--- config.mk ---
export PLATFORM = ihp-sg13g2
export DESIGN_NAME = pcie_axi_ingress_arbiter_flat
export DESIGN_NICKNAME = d
export VERILOG_FILES = /design/src/rtl/pcie_axi_ingress_arbiter_if.sv /design/src/rtl/pcie_axi_ingress_arbiter.sv /design/src/flat_wrapper.sv
export SDC_FILE = /design/constraint.sdc
export NUM_CORES = 1
export LEC_CHECK = 0
export BUFFER_PORTS_ARGS = -buffer_cell sg13g2_buf_4
export CAP_MARGIN = 25
export CORE_ASPECT_RATIO = 0.9
export CORE_MARGIN = 25
export CORE_UTILIZATION = 46
export CTS_CLUSTER_DIAMETER = 200
export DETAILED_ROUTE_END_ITERATION = 7
export PLACE_DENSITY = 0.83
export SYNTH_ARGS = -nofsm -noshare
export SYNTH_HDL_FRONTEND = slang
export SYNTH_SLANG_ARGS = --single-unit
--- constraint.sdc ---
create_clock -name clk -period 1.5 [get_ports clk]
set_clock_uncertainty 0.1 [all_clocks]
set_input_delay 0.3 -clock clk [delete_from_list [all_inputs] [get_ports clk]]
set_output_delay 0.3 -clock clk [all_outputs]
set_load 0.05 [all_outputs]
--- src/rtl/pcie_axi_ingress_arbiter_if.sv ---
// pcie_axi_ingress_arbiter_if: 32-bit AXI-Stream beat with keep/last and ready backpressure
interface pcie_axi_ingress_arbiter_if;
  logic [31:0] data;
  logic [3:0]  keep;
  logic        valid;
  logic        last;
  logic        ready;
  modport master (output data, keep, valid, last, input ready);
  modport slave (input data, keep, valid, last, output ready);
endinterface

--- src/rtl/pcie_axi_ingress_arbiter.sv ---
// pcie_axi_ingress_arbiter: packet-locked round-robin share of one 32-bit AXI-Stream between two requesters
module pcie_axi_ingress_arbiter #(
  parameter int MAX_BEATS = 256,
  parameter int CNT_WIDTH = 32
) (
  input  logic                          clk,
  input  logic                          rst,
  input  logic [1:0]                    i_enable,
  input  logic                          i_clear_err,
  pcie_axi_ingress_arbiter_if.slave     a,
  pcie_axi_ingress_arbiter_if.slave     b,
  pcie_axi_ingress_arbiter_if.master    out32,
  output logic [1:0]                    o_grant,
  output logic                          o_busy,
  output logic [CNT_WIDTH-1:0]          o_pkt_count,
  output logic                          o_len_err
);
  localparam int BW = $clog2(MAX_BEATS + 1);
  typedef enum logic {IDLE, BUSY} state_t;
  state_t        state;
  logic          rr;
  logic [BW-1:0] beat_cnt;
  logic          el_a, el_b, sel_b, own_b, busy, acc;
  assign busy  = state == BUSY;
  assign own_b = o_grant[1];
  assign el_a  = a.valid & i_enable[0];
  assign el_b  = b.valid & i_enable[1];
  // rr high means B wins a tie
  assign sel_b = el_b & (~el_a | rr);
  assign out32.data  = busy ? (own_b ? b.data : a.data) : '0;
  assign out32.keep  = busy ? (own_b ? b.keep : a.keep) : '0;
  assign out32.last  = busy & (own_b ? b.last : a.last);
  assign out32.valid = busy & (own_b ? b.valid : a.valid);
  assign a.ready = busy & ~own_b & out32.ready;
  assign b.ready = busy & own_b & out32.ready;
  assign acc     = out32.valid & out32.ready;
  assign o_busy  = busy;
  always_ff @(posedge clk) begin
    if (rst) begin
      state       <= IDLE;
      o_grant     <= '0;
      rr          <= 1'b0;
      beat_cnt    <= '0;
      o_pkt_count <= '0;
      o_len_err   <= 1'b0;
    end else begin
      if (i_clear_err) o_len_err <= 1'b0;
      if (state == IDLE) begin
        beat_cnt <= '0;
        if (el_a | el_b) begin
          state   <= BUSY;
          o_grant <= sel_b ? 2'b10 : 2'b01;
        end
      end else if (acc) begin
        if (beat_cnt != BW'(MAX_BEATS)) beat_cnt <= beat_cnt + BW'(1);
        if (out32.last) begin
          state       <= IDLE;
          o_grant     <= '0;
          rr          <= ~own_b;
          o_pkt_count <= o_pkt_count + CNT_WIDTH'(1);
        end else if (beat_cnt == BW'(MAX_BEATS - 1)) begin
          o_len_err <= 1'b1;
        end
      end
    end
  end
endmodule

--- src/flat_wrapper.sv ---
// flat-port wrapper written by rule: the top's interface ports become plain ports
module pcie_axi_ingress_arbiter_flat 
#(
  parameter int MAX_BEATS = 256,
  parameter int CNT_WIDTH = 32
)
  (clk, rst, i_enable, i_clear_err, o_grant, o_busy, o_pkt_count, o_len_err, a_data, a_keep, a_valid, a_last, a_ready, b_data, b_keep, b_valid, b_last, b_ready, out32_data, out32_keep, out32_valid, out32_last, out32_ready);
  pcie_axi_ingress_arbiter_if a_i ();
  pcie_axi_ingress_arbiter_if b_i ();
  pcie_axi_ingress_arbiter_if out32_i ();
  input  logic clk;
  input  logic rst;
  input  logic [1:0] i_enable;
  input  logic i_clear_err;
  output logic [1:0] o_grant;
  output logic o_busy;
  output logic [CNT_WIDTH-1:0] o_pkt_count;
  output logic o_len_err;
  input wire logic [$bits(a_i.data)-1:0] a_data;
  input wire logic [$bits(a_i.keep)-1:0] a_keep;
  input wire logic [$bits(a_i.valid)-1:0] a_valid;
  input wire logic [$bits(a_i.last)-1:0] a_last;
  output wire logic [$bits(a_i.ready)-1:0] a_ready;
  input wire logic [$bits(b_i.data)-1:0] b_data;
  input wire logic [$bits(b_i.keep)-1:0] b_keep;
  input wire logic [$bits(b_i.valid)-1:0] b_valid;
  input wire logic [$bits(b_i.last)-1:0] b_last;
  output wire logic [$bits(b_i.ready)-1:0] b_ready;
  output wire logic [$bits(out32_i.data)-1:0] out32_data;
  output wire logic [$bits(out32_i.keep)-1:0] out32_keep;
  output wire logic [$bits(out32_i.valid)-1:0] out32_valid;
  output wire logic [$bits(out32_i.last)-1:0] out32_last;
  input wire logic [$bits(out32_i.ready)-1:0] out32_ready;
  assign a_i.data = a_data;
  assign a_i.keep = a_keep;
  assign a_i.valid = a_valid;
  assign a_i.last = a_last;
  assign a_ready = a_i.ready;
  assign b_i.data = b_data;
  assign b_i.keep = b_keep;
  assign b_i.valid = b_valid;
  assign b_i.last = b_last;
  assign b_ready = b_i.ready;
  assign out32_data = out32_i.data;
  assign out32_keep = out32_i.keep;
  assign out32_valid = out32_i.valid;
  assign out32_last = out32_i.last;
  assign out32_i.ready = out32_ready;
  pcie_axi_ingress_arbiter #(.MAX_BEATS(MAX_BEATS), .CNT_WIDTH(CNT_WIDTH)) u_core (.clk(clk), .rst(rst), .i_enable(i_enable), .i_clear_err(i_clear_err), .a(a_i), .b(b_i), .out32(out32_i), .o_grant(o_grant), .o_busy(o_busy), .o_pkt_count(o_pkt_count), .o_len_err(o_len_err));
endmodule
--- ihp-sg13g2_excerpts/config.mk ---
# From ihp-sg13g2/config.mk (excerpt)
# A value set with ?= is a default, which the design's own settings replace.
export DONT_USE_CELLS += \
sg13g2_lgcp_1 \
sg13g2_sighold \
sg13g2_slgcp_1 \
sg13g2_dfrbp_2
export IO_PLACER_V ?= Metal2
export IO_PLACER_H ?= Metal3
export MIN_ROUTING_LAYER    ?= Metal2
export MAX_ROUTING_LAYER    ?= Metal5
--- ihp-sg13g2_excerpts/tech.lef ---
# From ihp-sg13g2/lef/sg13g2_tech.lef (excerpt)
LAYER Metal1
  TYPE ROUTING ;
  DIRECTION HORIZONTAL ;
  PITCH 0.42 ;
  WIDTH 0.16 ;
END Metal1
LAYER Metal2
  TYPE ROUTING ;
  DIRECTION VERTICAL ;
  PITCH 0.48 ;
  WIDTH 0.20 ;
END Metal2
LAYER Metal3
  TYPE ROUTING ;
  DIRECTION HORIZONTAL ;
  PITCH 0.42 ;
  WIDTH 0.20 ;
END Metal3
LAYER Metal4
  TYPE ROUTING ;
  DIRECTION VERTICAL ;
  PITCH 0.48 ;
  WIDTH 0.20 ;
END Metal4
LAYER Metal5
  TYPE ROUTING ;
  DIRECTION HORIZONTAL ;
  PITCH 0.42 ;
  WIDTH 0.20 ;
END Metal5
# From ihp-sg13g2/lef/sg13g2_stdcell.lef (excerpt)
SITE CoreSite
  CLASS CORE ;
  SIZE 0.48 BY 3.78 ;
END CoreSite
--- ihp-sg13g2_excerpts/setRC.tcl ---
# From ihp-sg13g2/setRC.tcl (excerpt)
# kohm/um and pF/um, for estimates until the routed wires are extracted.
set_layer_rc -layer Metal2 -resistance 2.53519E-03 -capacitance 1.69121E-04
set_layer_rc -layer Metal3 -resistance 1.54329E-03 -capacitance 1.82832E-04
set_layer_rc -layer Metal4 -resistance 6.31424E-04 -capacitance 1.66454E-04
set_layer_rc -layer Metal5 -resistance 6.84051E-04 -capacitance 8.57431E-05
set_wire_rc -signal -resistance 2.07259E-03 -capacitance 1.73072E-04
set_wire_rc -clock -resistance 2.48603E-03 -capacitance 1.44812E-04
--- ihp-sg13g2_excerpts/cells.lib ---
/* An excerpt, not the whole library; the values are those that the flow read. Cells: for some kinds
   of gate, the type with the most instances after synthesis (run 1). It also covers part of the
   worst setup path after synthesis (run 1). Delay tables are given for some arcs of that path, cut
   to the rows and columns near its slews and loads. Where several tables fit an arc's edges, the
   slowest sets its delay; tables that set no delay on this path are left out. Everything else is
   left out. */
/* ihp-sg13g2/lib/sg13g2_stdcell_typ_1p20V_25C.lib */
library (sg13g2_stdcell_typ_1p20V_25C) {
  delay_model : table_lookup;
  capacitive_load_unit (1,pf);
  leakage_power_unit : "1pW";
  time_unit : "1ns";
  voltage_unit : "1V";
  nom_temperature : 25;
  nom_voltage : 1.2;
  operating_conditions (sg13g2_stdcell_typ_1p20V_25C) {
    process : 1;
    temperature : 25;
    voltage : 1.2;
  }
  lu_table_template (TIMING_DELAY_7x7ds1) {
    variable_1 : input_net_transition;
    variable_2 : total_output_net_capacitance;
  }
  cell (sg13g2_and2_1) {
    area : 9.072;
    cell_leakage_power : 137.61;
    pin (X) {
      direction : "output";
      function : "(A*B)";
    }
    pin (A) {
      direction : "input";
      capacitance : 0.00254256;
      rise_capacitance : 0.00254437;
      fall_capacitance : 0.00254074;
    }
    pin (B) {
      direction : "input";
      capacitance : 0.00253612;
      rise_capacitance : 0.0025895;
      fall_capacitance : 0.00248274;
    }
  }
  cell (sg13g2_and4_1) {
    area : 14.5152;
    pin (X) {
      direction : "output";
      function : "(A*B*C*D)";
      timing () {
        related_pin : "C";
        timing_sense : positive_unate;
        timing_type : combinational;
        cell_rise (TIMING_DELAY_7x7ds1) {
          index_1 ("0.0186, 0.0966, 0.174");
          index_2 ("0.001, 0.0234");
          values ( \
            "0.135677, 0.218892", \
            "0.163985, 0.247489", \
            "0.185561, 0.270213" \
          );
        }
      }
    }
    pin (A) {
      direction : "input";
      capacitance : 0.00236977;
      rise_capacitance : 0.0023564;
      fall_capacitance : 0.00238314;
    }
    pin (B) {
      direction : "input";
      capacitance : 0.00249579;
      rise_capacitance : 0.00253026;
      fall_capacitance : 0.00246131;
    }
    pin (C) {
      direction : "input";
      capacitance : 0.00249119;
      rise_capacitance : 0.00253497;
      fall_capacitance : 0.00244741;
    }
    pin (D) {
      direction : "input";
      capacitance : 0.00249915;
      rise_capacitance : 0.00255237;
      fall_capacitance : 0.00244592;
    }
  }
  cell (sg13g2_dfrbpq_1) {
    area : 48.9888;
    cell_leakage_power : 510.516;
    pin (Q) {
      direction : "output";
      function : "IQ";
      timing () {
        related_pin : "CLK";
        timing_sense : non_unate;
        timing_type : rising_edge;
        cell_rise (TIMING_DELAY_7x7ds1) {
          index_1 ("0.0186, 0.0966");
          index_2 ("0.0234, 0.039, 0.0648, 0.108");
          values ( \
            "0.221556, 0.264872, 0.336742, 0.456284", \
            "0.259702, 0.303134, 0.374646, 0.494267" \
          );
        }
      }
    }
    pin (CLK) {
      direction : "input";
      capacitance : 0.00276968;
      rise_capacitance : 0.00296935;
      fall_capacitance : 0.00253673;
    }
    pin (D) {
      direction : "input";
      capacitance : 0.00141962;
      rise_capacitance : 0.00140953;
      fall_capacitance : 0.00142972;
    }
    pin (RESET_B) {
      direction : "input";
      capacitance : 0.00508666;
      rise_capacitance : 0.00509659;
      fall_capacitance : 0.00507838;
    }
    ff (IQ,IQN) {
      clear : "RESET_B'";
      clocked_on : "CLK";
      next_state : "D";
    }
  }
  cell (sg13g2_mux2_1) {
    area : 18.144;
    cell_leakage_power : 246.339;
    pin (X) {
      direction : "output";
      function : "(!S*A0)+(S*A1)";
    }
    pin (A0) {
      direction : "input";
      capacitance : 0.00278055;
      rise_capacitance : 0.00282301;
      fall_capacitance : 0.00273808;
    }
    pin (A1) {
      direction : "input";
      capacitance : 0.00288461;
      rise_capacitance : 0.0029269;
      fall_capacitance : 0.00284232;
    }
    pin (S) {
      direction : "input";
      capacitance : 0.00505031;
      rise_capacitance : 0.00509659;
      fall_capacitance : 0.00500403;
    }
  }
  cell (sg13g2_nor2_1) {
    area : 7.2576;
    cell_leakage_power : 82.9235;
    pin (Y) {
      direction : "output";
      function : "!(A+B)";
      timing () {
        related_pin : "B";
        timing_sense : negative_unate;
        timing_type : combinational;
        cell_rise (TIMING_DELAY_7x7ds1) {
          index_1 ("0.0186, 0.0966");
          index_2 ("0.001, 0.0234, 0.039");
          values ( \
            "0.0354437, 0.167884, 0.257977", \
            "0.0583183, 0.203188, 0.293381" \
          );
        }
      }
    }
    pin (A) {
      direction : "input";
      capacitance : 0.00304068;
      rise_capacitance : 0.00301218;
      fall_capacitance : 0.00306918;
    }
    pin (B) {
      direction : "input";
      capacitance : 0.00291906;
      rise_capacitance : 0.00299277;
      fall_capacitance : 0.00284534;
    }
  }
  cell (sg13g2_xor2_1) {
    area : 14.5152;
    cell_leakage_power : 184.817;
    pin (X) {
      direction : "output";
      function : "(A^B)";
      timing () {
        related_pin : "B";
        timing_sense : positive_unate;
        timing_type : combinational;
        when : "!A";
        cell_fall (TIMING_DELAY_7x7ds1) {
          index_1 ("0.0966, 0.174");
          index_2 ("0.001, 0.0234");
          values ( \
            "0.112178, 0.174534", \
            "0.133433, 0.197358" \
          );
        }
      }
    }
    pin (A) {
      direction : "input";
      capacitance : 0.00574527;
      rise_capacitance : 0.00581365;
      fall_capacitance : 0.00567688;
    }
    pin (B) {
      direction : "input";
      capacitance : 0.00513561;
      rise_capacitance : 0.00521677;
      fall_capacitance : 0.00505445;
    }
  }
}
### Yosys cells after proc, flatten, opt, wreduce, memory -nomap -nowiden

Cells that the tools add are included.

* bitwise gates (word level): 15
* muxes and demuxes: 20
* eq/ne operators: 4
* reductions and logical operators: 5
* add/subtract/negate cells: 2

Operators by type and width (number)
* $mux W32: 2
* $add A32 B1 Y32 const B: 1
* $mux W1: 11
* $and A1 B1 Y1: 10
* $mux W2: 5
* $add A9 B1 Y9 const B: 1
* $eq A9 B8 Y1 const B: 1
* $ne A9 B9 Y1 const B: 1
* $mux W4: 2
* $reduce_and A3 Y1: 2
* $ne A2 B2 Y1 const B: 2
* $not A1 Y1: 3
* $or A1 B1 Y1: 2
* $reduce_and A2 Y1: 1
* $reduce_bool A2 Y1: 1
* $reduce_or A2 Y1: 1

* register bits: 46
* output and inout bits: 76
* input bits: 82
* logic and storage cells: 52

### Depth between registers and ports, before layout

Gate-level depths: netlist (run 1).

* depth in word-level cells: 7
* gate-level depth with buffers: 8
* depth with buffers taken out: 5

### Least setup slack after synthesis (run 1)

OpenSTA, ideal clock, no wires.

* path kind: register to register
* start point: reg u_core.o_pkt_count[0]
* end point: reg u_core.o_pkt_count[9]
* cell stages (with the launch flop): 9
* data arrival time: 1245 ps
* period minus slack after synthesis: 1468 ps
* setup time: 122 ps
* slack: 32 ps
* path buffers: 3
* required time: 1278 ps
* cells stage by stage: dfrbpq_1 -> and3_1 -> buf_2 -> and4_1 -> buf_2 -> buf_2 -> nand4_1 -> xor2_1 -> nor2_1

* longest elaborated chain between the ends: 1

Ends and longest elaborated chain
* from (decl): line pcie_axi_ingress_arbiter.sv:15 `output logic [CNT_WIDTH-1:0] o_pkt_count,`
* from (signal assigned): line pcie_axi_ingress_arbiter.sv:60 `o_pkt_count <= o_pkt_count + CNT_WIDTH'(1);`
* $add A32 B1 Y32: line pcie_axi_ingress_arbiter.sv:60

No other way between the ends.
A chain may end at the register's enable or synchronous reset.

### Worst setup path after layout (run 1)

* start point: reg u_core.o_grant[1]
* end point: out out32_data[5]

* longest elaborated chain between the ends: 2

Ends and longest elaborated chain
* from (decl): line pcie_axi_ingress_arbiter.sv:13 `output logic [1:0] o_grant,`
* from (signal assigned): line pcie_axi_ingress_arbiter.sv:52 `o_grant <= sel_b ? 2'b10 : 2'b01;`
* $mux W32 (2 in series): line pcie_axi_ingress_arbiter.sv:30 `assign out32.data = busy ? (own_b ? b.data : a.data) : '0;`
* to (decl): line flat_wrapper.sv:29 `output wire logic [$bits(out32_i.data)-1:0] out32_data;`

No other way between the ends.

### The excerpt's cells in the synthesized netlist (run 1)

Cells by type
* dfrbpq_1: number 46, area 2253.5 µm²
* and2_1: number 46, area 417.3 µm²
* nor2_1: number 42, area 304.8 µm²
* mux2_1: number 37, area 671.3 µm²
* xor2_1: number 21, area 304.8 µm²
* and4_1: number 13, area 188.7 µm²
* other types (23): number 132, area 1346.2 µm²
* all cells: number 337, area 5486.7 µm²

### Slew, load and delay along the worst setup path after synthesis (run 1)

OpenSTA, ideal clock, no wires.

* path kind: register to register
* clock arrival at the launching flip-flop: 0.0000 ns

Arc by arc
* dfrbpq_1: pins CLK to Q, edges rise to rise, input slew 0.0000 ns, output load 0.0640 pF, arc delay 0.3256 ns, arrival at the output 0.3256 ns
* and3_1: pins A to X, edges rise to rise, input slew 0.2659 ns, output load 0.0027 pF, arc delay 0.1706 ns, arrival at the output 0.4961 ns
* buf_2: pins A to X, edges rise to rise, input slew 0.0384 ns, output load 0.0181 pF, arc delay 0.0919 ns, arrival at the output 0.5880 ns
* and4_1: pins C to X, edges rise to rise, input slew 0.0488 ns, output load 0.0027 pF, arc delay 0.1528 ns, arrival at the output 0.7408 ns
* buf_2: pins A to X, edges rise to rise, input slew 0.0380 ns, output load 0.0134 pF, arc delay 0.0844 ns, arrival at the output 0.8253 ns
* buf_2: pins A to X, edges rise to rise, input slew 0.0397 ns, output load 0.0303 pF, arc delay 0.1113 ns, arrival at the output 0.9366 ns
* nand4_1: pins C to Y, edges rise to fall, input slew 0.0724 ns, output load 0.0050 pF, arc delay 0.1296 ns, arrival at the output 1.0662 ns
* xor2_1: pins B to X, edges fall to fall, input slew 0.1316 ns, output load 0.0028 pF, arc delay 0.1270 ns, arrival at the output 1.1932 ns
* nor2_1: pins B to Y, edges fall to rise, input slew 0.0665 ns, output load 0.0014 pF, arc delay 0.0520 ns, arrival at the output 1.2453 ns

* data arrival time: 1.2453 ns
* required time: 1.2776 ns
* slack: 0.0323 ns

==> metrics.md, run 1 <==
| Metric | Value |
|---|---|
| Startpoint Class | register |
| Cell Pwr Density | 322 mW/mm^2 |
| Worst min path class | in -> reg |
| Tcrit/Tclk final | 0.957 |
| DRC Markers | 0 |
| Hold path depth | 2 |
| Wire per inst | 28.2 um |
| CP Capture Type | primary output |
| Top-area cell type share of the netlist area | 0.411 |
| CTS hold repair buffers | 0 |
| Static Leakage | 277 nW |
| Max-fanout violation count | 0 |
| Nets | 642 |
| Largest net degree at the start of global routing | 9 |
| Synth warnings | 1 |
| Relative slew slack | 0.872 |
| Worst slew pin tran | 0.321 ns |
| TritonCTS clock tree | done |
| Fin crit period | 1.44 ns |
| Vias per cell | 5.31 |
| Final Max Tran Viols | 0 |
| Critical-path top delay cell | dfrbpq_2 |
| Worst Path Max Fanout | 8 |
| R2R depth | 7 |
| Clock transition at path regs | 0.04 ns |
| Peak ir drop on the vdd network | 2.99 mV |
| Starting Density | 0.471 |
| Area Overhead vs Synth | 52.7% |
| Metal4 Wirelength | roughly 300 um |
| Gr ovfl total | 0 |
| Die width | 165 um |
| Clk root buf | buf_4 |
| Post-Syn Area | 0.00549 mm^2 |
| Final hold vios | 0 |
| CP Data Required Time | ~1.1 ns |
| Crit Path Class | reg -> out |
| Detail Placement HPWL | about 14000 um |
| IO Pins | 158 |
| Outcome | finished clean |
| Slowest stage delay, CP | approximately 0.21 ns |
| Initial antenna violation count | 0 |
| Worst skew pair latency | 0.23 ns |
| RSZ-0062 raised after global routing | yes |
| Wire length on Metal2 | ~7400 um |
| Final Power | 2.70 mW |
| Tapcells | 0 |
| Row cnt | 27 |
| Fmax | 697 MHz |
| Post-Syn Instances | ~340 |
| Vias in the first global route | 3053 |
| Setup_tns | 0 ns |
| Share of the yosys chip area belonging to registers | 0.411 |
| Post-Route WL | roughly 16000 um |
| Share of layout cells above drive strength 1 | 0.330 |
| #FFs+latches synth | 46 |
| Diodes inserted | 0 |
| Buffers on Ports | 157 |
| DR iter-0 viols | 189 |
| Metal3 WL | approximately 8100 um |
| Overall routing resource usage | 0.0824 |
| Gpl congestion | around 0.63 |
| Clk buf depth | 2 |
| Final setup fails | 0 |
| CP arrival | 1.04 ns |
| Final ANT Viol Nets | 0 |
| Inserted Clock Buffers | 9 |
| Most Frequent Cell on Critical Path | buf_8 |
| DR vias | 2973 |
| H-tree Lvls | 3 |
| First-pass GRT wire length | 23200 um |
| Cell taking the most area after synthesis | dfrbpq_1 |
| Max-Cap Viols | 0 |
| DR pass1 iterations | 4 |
| Synth cell count leaders | and2_1, dfrbpq_1, nor2_1, mux2_1, xor2_1 |
| Main area contributors after synthesis | dfrbpq_1, mux2_1, and2_1 |
| CP Cell Sequence | buf_8 > buf_8 > buf_16 > mux2_1 > and2_1 > buf_4 |
| Post-Syn Area per Cell | 16.3 um^2 |
| Core Region | 0.0117 mm^2 |
| Die Y | 154 um |
| Clock Sinks | 46 |
| Cell variety after synth | 29 |
| Die area | 0.0254 mm^2 |
| Top FF cell, synth | dfrbpq_1 |
==> path summary, 6_finish.rpt <==
check / slack (ns) / start / end
worst max-delay path: 0.06 / u_core.o_grant[1]$_SDFFE_PP0P_ / out32_data[5]
worst min-delay path: 0.13 / rst / u_core.o_grant[1]$_SDFFE_PP0P_
worst max register to register: 0.09 / u_core.o_grant[1]$_SDFFE_PP0P_ / u_core.o_pkt_count[15]$_SDFFE_PP0P_
worst min register to register: 0.22 / u_core.rr$_SDFFE_PP0P_ / u_core.rr$_SDFFE_PP0P_
==> per-stage QoR <==
stage | instance area [um^2] | hold slack (ns) | std cells | setup slack [ns] | util
after floorplan | 5810 | 0.181 | 382 | 0.0323 | -
after global placement | 8140 | 0.194 | 547 | 0.0620 | 0.699
after detailed placement | 8140 | 0.205 | 547 | 0.0331 | 0.699
after CTS | 8310 | 0.117 | 559 | -0.000580 | 0.713
after global routing | 8380 | 0.110 | 560 | 0.000920 | 0.719
final | 8380 | 0.131 | 560 | 0.0646 | 0.719
==> report_power, final <==
group	internal (mW)	switching (mW)
Clock	0.225	0.261
Sequential	1.66	0.00596
Combinational	0.274	0.267
Total	2.16	0.534
==> cell families after synthesis <==
kind of cell	Yosys count	synth area share
flip-flops	46	0.411
other	1	0.00132
AND/OR/NAND/NOR	173	0.297
XOR/XNOR	34	0.0899
multiplexers	39	0.130
buffers and inverters	26	0.0403
AO/OA/AOI/OAI	18	0.0311
==> routing by layer <==
| metal | vias to the layer above | GRT usage | share of wire |
|---|---|---|---|
| Metal5 | - | 0 | 0.0026 |
| Metal4 | 2 | 0 | 0.019 |
| Metal3 | 56 | 0.144 | 0.51 |
| Metal2 | 1316 | 0.190 | 0.47 |
| Metal1 | 1599 | - | - |
==> registers in the layout, indices dropped and copies added (netlist names) <==
signal,flops
u_core.o_pkt_count,32
u_core.beat_cnt,9
u_core.o_grant,2
u_core.o_busy,1
u_core.o_len_err,1
u_core.rr,1
==> cell usage in the layout, fill, tap and decap left out, types with 4 or more instances in the layout <==
cell type / Yosys / layout
nor2_1: 42 / 42
a21oi_1: 10 / 10
buf_4: 0 / 167
buf_2: 4 / 6
buf_1: 16 / 21
inv_1: 4 / 6
dfrbpq_1: 46 / 44
tiehi: 1 / 46
xnor2_1: 13 / 13
nand4_1: 16 / 16
o21ai_1: 6 / 6
nand2_1: 14 / 14
nand3_1: 15 / 15
nor4_1: 5 / 5
or3_1: 4 / 4
xor2_1: 21 / 21
and4_1: 13 / 12
and2_1: 46 / 45
nor3_1: 4 / 4
mux2_1: 37 / 37
==> area by class of cell <==
type / instances / area, um^2
Clock buffer: 9 / 131
Sequential cell: 46 / 2260
Multi-Input combinational cell: 264 / 3010
Timing Repair Buffer: 189 / 2620
Inverter: 4 / 21.8
Clock inverter: 2 / 10.9
Tie cell: 46 / 334
Fill cell: 527 / 3280
==> worst max-delay path, delay by kind of cell (launching register included) <==
kind | cells | cell delay (ns)
simple gates | 1 | 0.10
flops | 1 | 0.21
buf+inv | 4 | 0.38
mux | 1 | 0.12
==> repair_timing <==
action	in CTS	in global routing
resized for setup	6	13
setup endpoints to repair	34	35
pin swaps	0	0
setup buffers	1	1
Note: power is estimated with default switching activity, not from simulation.
==> run 2, diff against run 1 <==
==> constraint.sdc (replaced) <==
create_clock -name clk -period 1.4 [get_ports clk]
set_clock_uncertainty 0.1 [all_clocks]
set_input_delay 0.28 -clock clk [delete_from_list [all_inputs] [get_ports clk]]
set_output_delay 0.28 -clock clk [all_outputs]
set_load 0.05 [all_outputs]
==> run 2 against run 1 <==
- combinational power increased by 20%
- wire length increased by 8.6%
- sequential cell count unchanged
- clock power increased by 17%
- cell count increased by 3.9%
- worst setup slack got worse by 0.059 ns
- count of clock-buffer cells in the layout increased by 4
- global-route usage increased by 0.22 points
- via count increased by 5.7%
- critical endpoint is now out32_data[10]
- die area unchanged
- largest power group unchanged
- non-clock buffer count increased by 18
==> metrics.md, run 2 (same netlist as run 1, synthesis figures left out) <==
| Metric | Value |
|---|---|
| H-tree Lvls | 3 (unchanged) |
| Design area | 0.00887 mm^2 (was 0.00838 mm^2) |
| RSZ-0062 raised after global routing | yes (unchanged) |
| Fin crit period | 1.39 ns |
| Largest net degree at the start of global routing | 9 (unchanged) |
| Final ANT Viol Nets | 0 (unchanged) |
| CP Capture Type | primary output (unchanged) |
| Max-fanout violation count | 0 (unchanged) |
| Max-Cap Viols | 0 (unchanged) |
| Overall routing resource usage | 0.0846 (was 0.0824) |
| CP arrival | 1.01 ns (was 1.04 ns) |
| Final Max Tran Viols | 0 (unchanged) |
| Cell Pwr Density | 340 mW/mm^2 (was 322 mW/mm^2) |
| Starting Density | 0.471 (unchanged) |
| Post-Route WL | 17200 um (was 15800 um) |
| Slowest stage delay, CP | 0.23 ns (was 0.21 ns) |
| CTS hold repair buffers | 0 (unchanged) |
| P_int | 2.40 mW (was 2.16 mW) |
| Worst skew pair latency | 0.23 ns (about the same) |
| Gpl congestion | 0.645 (was 0.626) |
| Net Sw Frac | 0.203 (was 0.198) |
| Most frequent cells in the layout | buf_4, tiehi, and2_1 (unchanged) |
| Most Used Layer, Global Route | Metal2 (unchanged) |
| DR iter-0 viols | 183 (was 189) |
| Clk root buf | buf_4 (unchanged) |
| Final design utilization | 0.761 (was 0.719) |
| Outcome | finished clean (unchanged) |
| Peak ir drop on the vdd network | 7.30 mV (was 2.99 mV) |
| DRC Markers | 0 (unchanged) |
| Initial antenna violation count | 0 (unchanged) |
| Inserted Clock Buffers | 9 (unchanged) |
| Clock Sinks | 46 (unchanged) |
| Largest register by flop count | u_core.o_pkt_count (unchanged) |
| Metal4 Wirelength | 360 um (was 300 um) |
| Most common cell after layout, fill and taps aside | buf_4 (unchanged) |
| Combinational power share | 0.216 (was 0.201) |
| Instance area at placement | 0.00823 mm^2 (was 0.00814 mm^2) |
| Clk buf depth | 2 (unchanged) |
| DP Cell Count | 560 (was 547) |
| Max reg flops | 32 (unchanged) |
| Relative slew slack | 0.886 (was 0.872) |
| Die width | 165 um (unchanged) |
| Seq pwr share | 0.594 (was 0.619) |
| Most Frequent Cell on Critical Path | buf_8 (unchanged) |
| Worst min path class | in -> reg (unchanged) |
| Tcrit/Tclk final | 0.996 |
| Gr ovfl total | 0 (unchanged) |
| Final hold vios | 0 (unchanged) |
| Vias per cell | 5.40 (was 5.31) |
| Top flop regs | u_core.o_pkt_count x32, u_core.beat_cnt x9, u_core.o_grant x2 (unchanged) |
| Detail Placement HPWL | 14200 um (was 13900 um) |
| Tapcells | 0 (unchanged) |
| Metal3 WL | 7950 um (was 8080 um) |
| Wire per inst | 29.5 um (was 28.2 um) |
| Wire length on Metal2 | 8840 um (was 7380 um) |
| Final Worst Setup Slack | 0.00588 ns (was 0.0646 ns) |
| Sw power | 0.611 mW (was 0.534 mW) |
| Fmax | 717 MHz |
| Worst slew pin tran | 0.287 ns (was 0.321 ns) |
| Metal2 Usage GRT | 0.200 (was 0.190) |
| CP Cell Sequence | buf_8 > buf_16 > mux2_1 > and2_1 > buf_8 (was buf_8 > buf_8 > buf_16 > mux2_1 > and2_1 > buf_4) |
| Delay-heaviest family, CP | buffers and inverters (unchanged) |
| Core Region | 0.0117 mm^2 (unchanged) |
| Buffers on Ports | 157 (unchanged) |
| Share of layout cells above drive strength 1 | 0.354 (was 0.330) |
| Row cnt | 27 (unchanged) |
| Clock Power Share | 0.189 (was 0.180) |
| Metal4 Use GR | 0.000529 (was 0) |
| First-pass GRT wire length | 23700 um (was 23200 um) |
| CP bufs+invs | 3 (was 4) |
| Pre-CTS worst setup slack | -0.0422 ns (was 0.0331 ns) |
| DR vias | 3143 (was 2973) |
| Worst Path Max Fanout | 8 (unchanged) |
| Crit Path Class | reg -> out (unchanged) |
| Static Leakage | 263 nW (was 277 nW) |
| Grt Metal3 use | 0.143 (was 0.144) |
| DR pass1 iterations | 4 (unchanged) |
| Startpoint Class | register (unchanged) |
| Die Y | 154 um (unchanged) |
| Clock transition at path regs | 0.04 ns (about the same) |
| IO Pins | 158 (unchanged) |
| Final setup fails | 0 (unchanged) |
| Critical-path top delay cell | dfrbpq_2 (unchanged) |
| WHS | 0.172 ns (was 0.131 ns) |
| Nets | 660 (was 642) |
| Die area | 0.0254 mm^2 (unchanged) |
| Area Overhead vs Synth | 61.6% (was 52.7%) |
| # fillers | 484 (was 527) |
| Diodes inserted | 0 (unchanged) |
| Fin cells | 582 (was 560) |
| Vias in the first global route | 3119 (was 3053) |
| TritonCTS clock tree | done (unchanged) |
| CP Data Required Time | 1.02 ns (was 1.10 ns) |
==> run 2: power groups by stage <==
stage | Combinational (mW) | Clock, mW | Sequential, mW
6_report | 0.652 | 0.570 | 1.79
5_1_grt | 0.683 | 0.643 | 1.79
4_1_cts | 0.583 | 0.583 | 1.79
3_5_place_dp | 0.564 | 0 | 1.81
3_3_place_gp | 0.553 | 0 | 1.81
2_1_floorplan | 0.290 | 0 | 1.83
==> run 2: repair_timing <==
item                       4_1_cts  5_1_grt
gates cloned                     0        0
pin swaps                        0        5
setup endpoints to repair       35       48
setup buffers                    0        7
resized for setup               22       37
==> run 2: worst reg2reg max path: cells and delay by family (launching register included) <==
| kind | cells | stage delay [ns] |
|---|---|---|
| AO/OA/AOI/OAI | 1 | 0.09 |
| buffers and inverters | 1 | 0.12 |
| flip-flops | 1 | 0.22 |
| multiplexers | 1 | 0.18 |
| AND/OR/NAND/NOR | 3 | 0.52 |
==> run 2: layout make-up <==
cell class              count  area (um^2)  area share
clock inverters             2         10.9     0.00123
repair buffers            207         3040       0.343
tie cells                  46          334      0.0377
multi-input cells         264         3020       0.341
flip-flops and latches     46         2280       0.257
clock buffers              13          160      0.0180
inverters                   4         21.8     0.00246
==> run 2: layer usage <==
metal,share of wire,vias up
Metal5,0.00082,-
Metal4,0.021,2
Metal3,0.46,66
Metal2,0.52,1431
Metal1,-,1644
==> run 2: final timing paths <==
kind / startpoint / endpoint / slack [ns] / cells past startpoint
worst min-delay path: rst / u_core.beat_cnt[2]$_SDFFE_PP0P_ / 0.17 / 3
worst max-delay path: u_core.o_grant[1]$_SDFFE_PP0P_ / out32_data[10] / 0.006 / 5
worst max register to register: u_core.o_grant[1]$_SDFFE_PP0P_ / u_core.o_pkt_count[19]$_SDFFE_PP0P_ / 0.05 / 6
worst min register to register: u_core.o_grant[0]$_SDFFE_PP0P_ / u_core.o_grant[0]$_SDFFE_PP0P_ / 0.22 / 2
==> run 2: stage by stage <==
stage,power [mW],TNS [ns]
6_report,3.01,0
3_3_place_gp,2.37,0
3_5_place_dp,2.38,-0.124
4_1_cts,2.96,0
2_1_floorplan,2.12,0
5_1_grt,3.11,-0.866
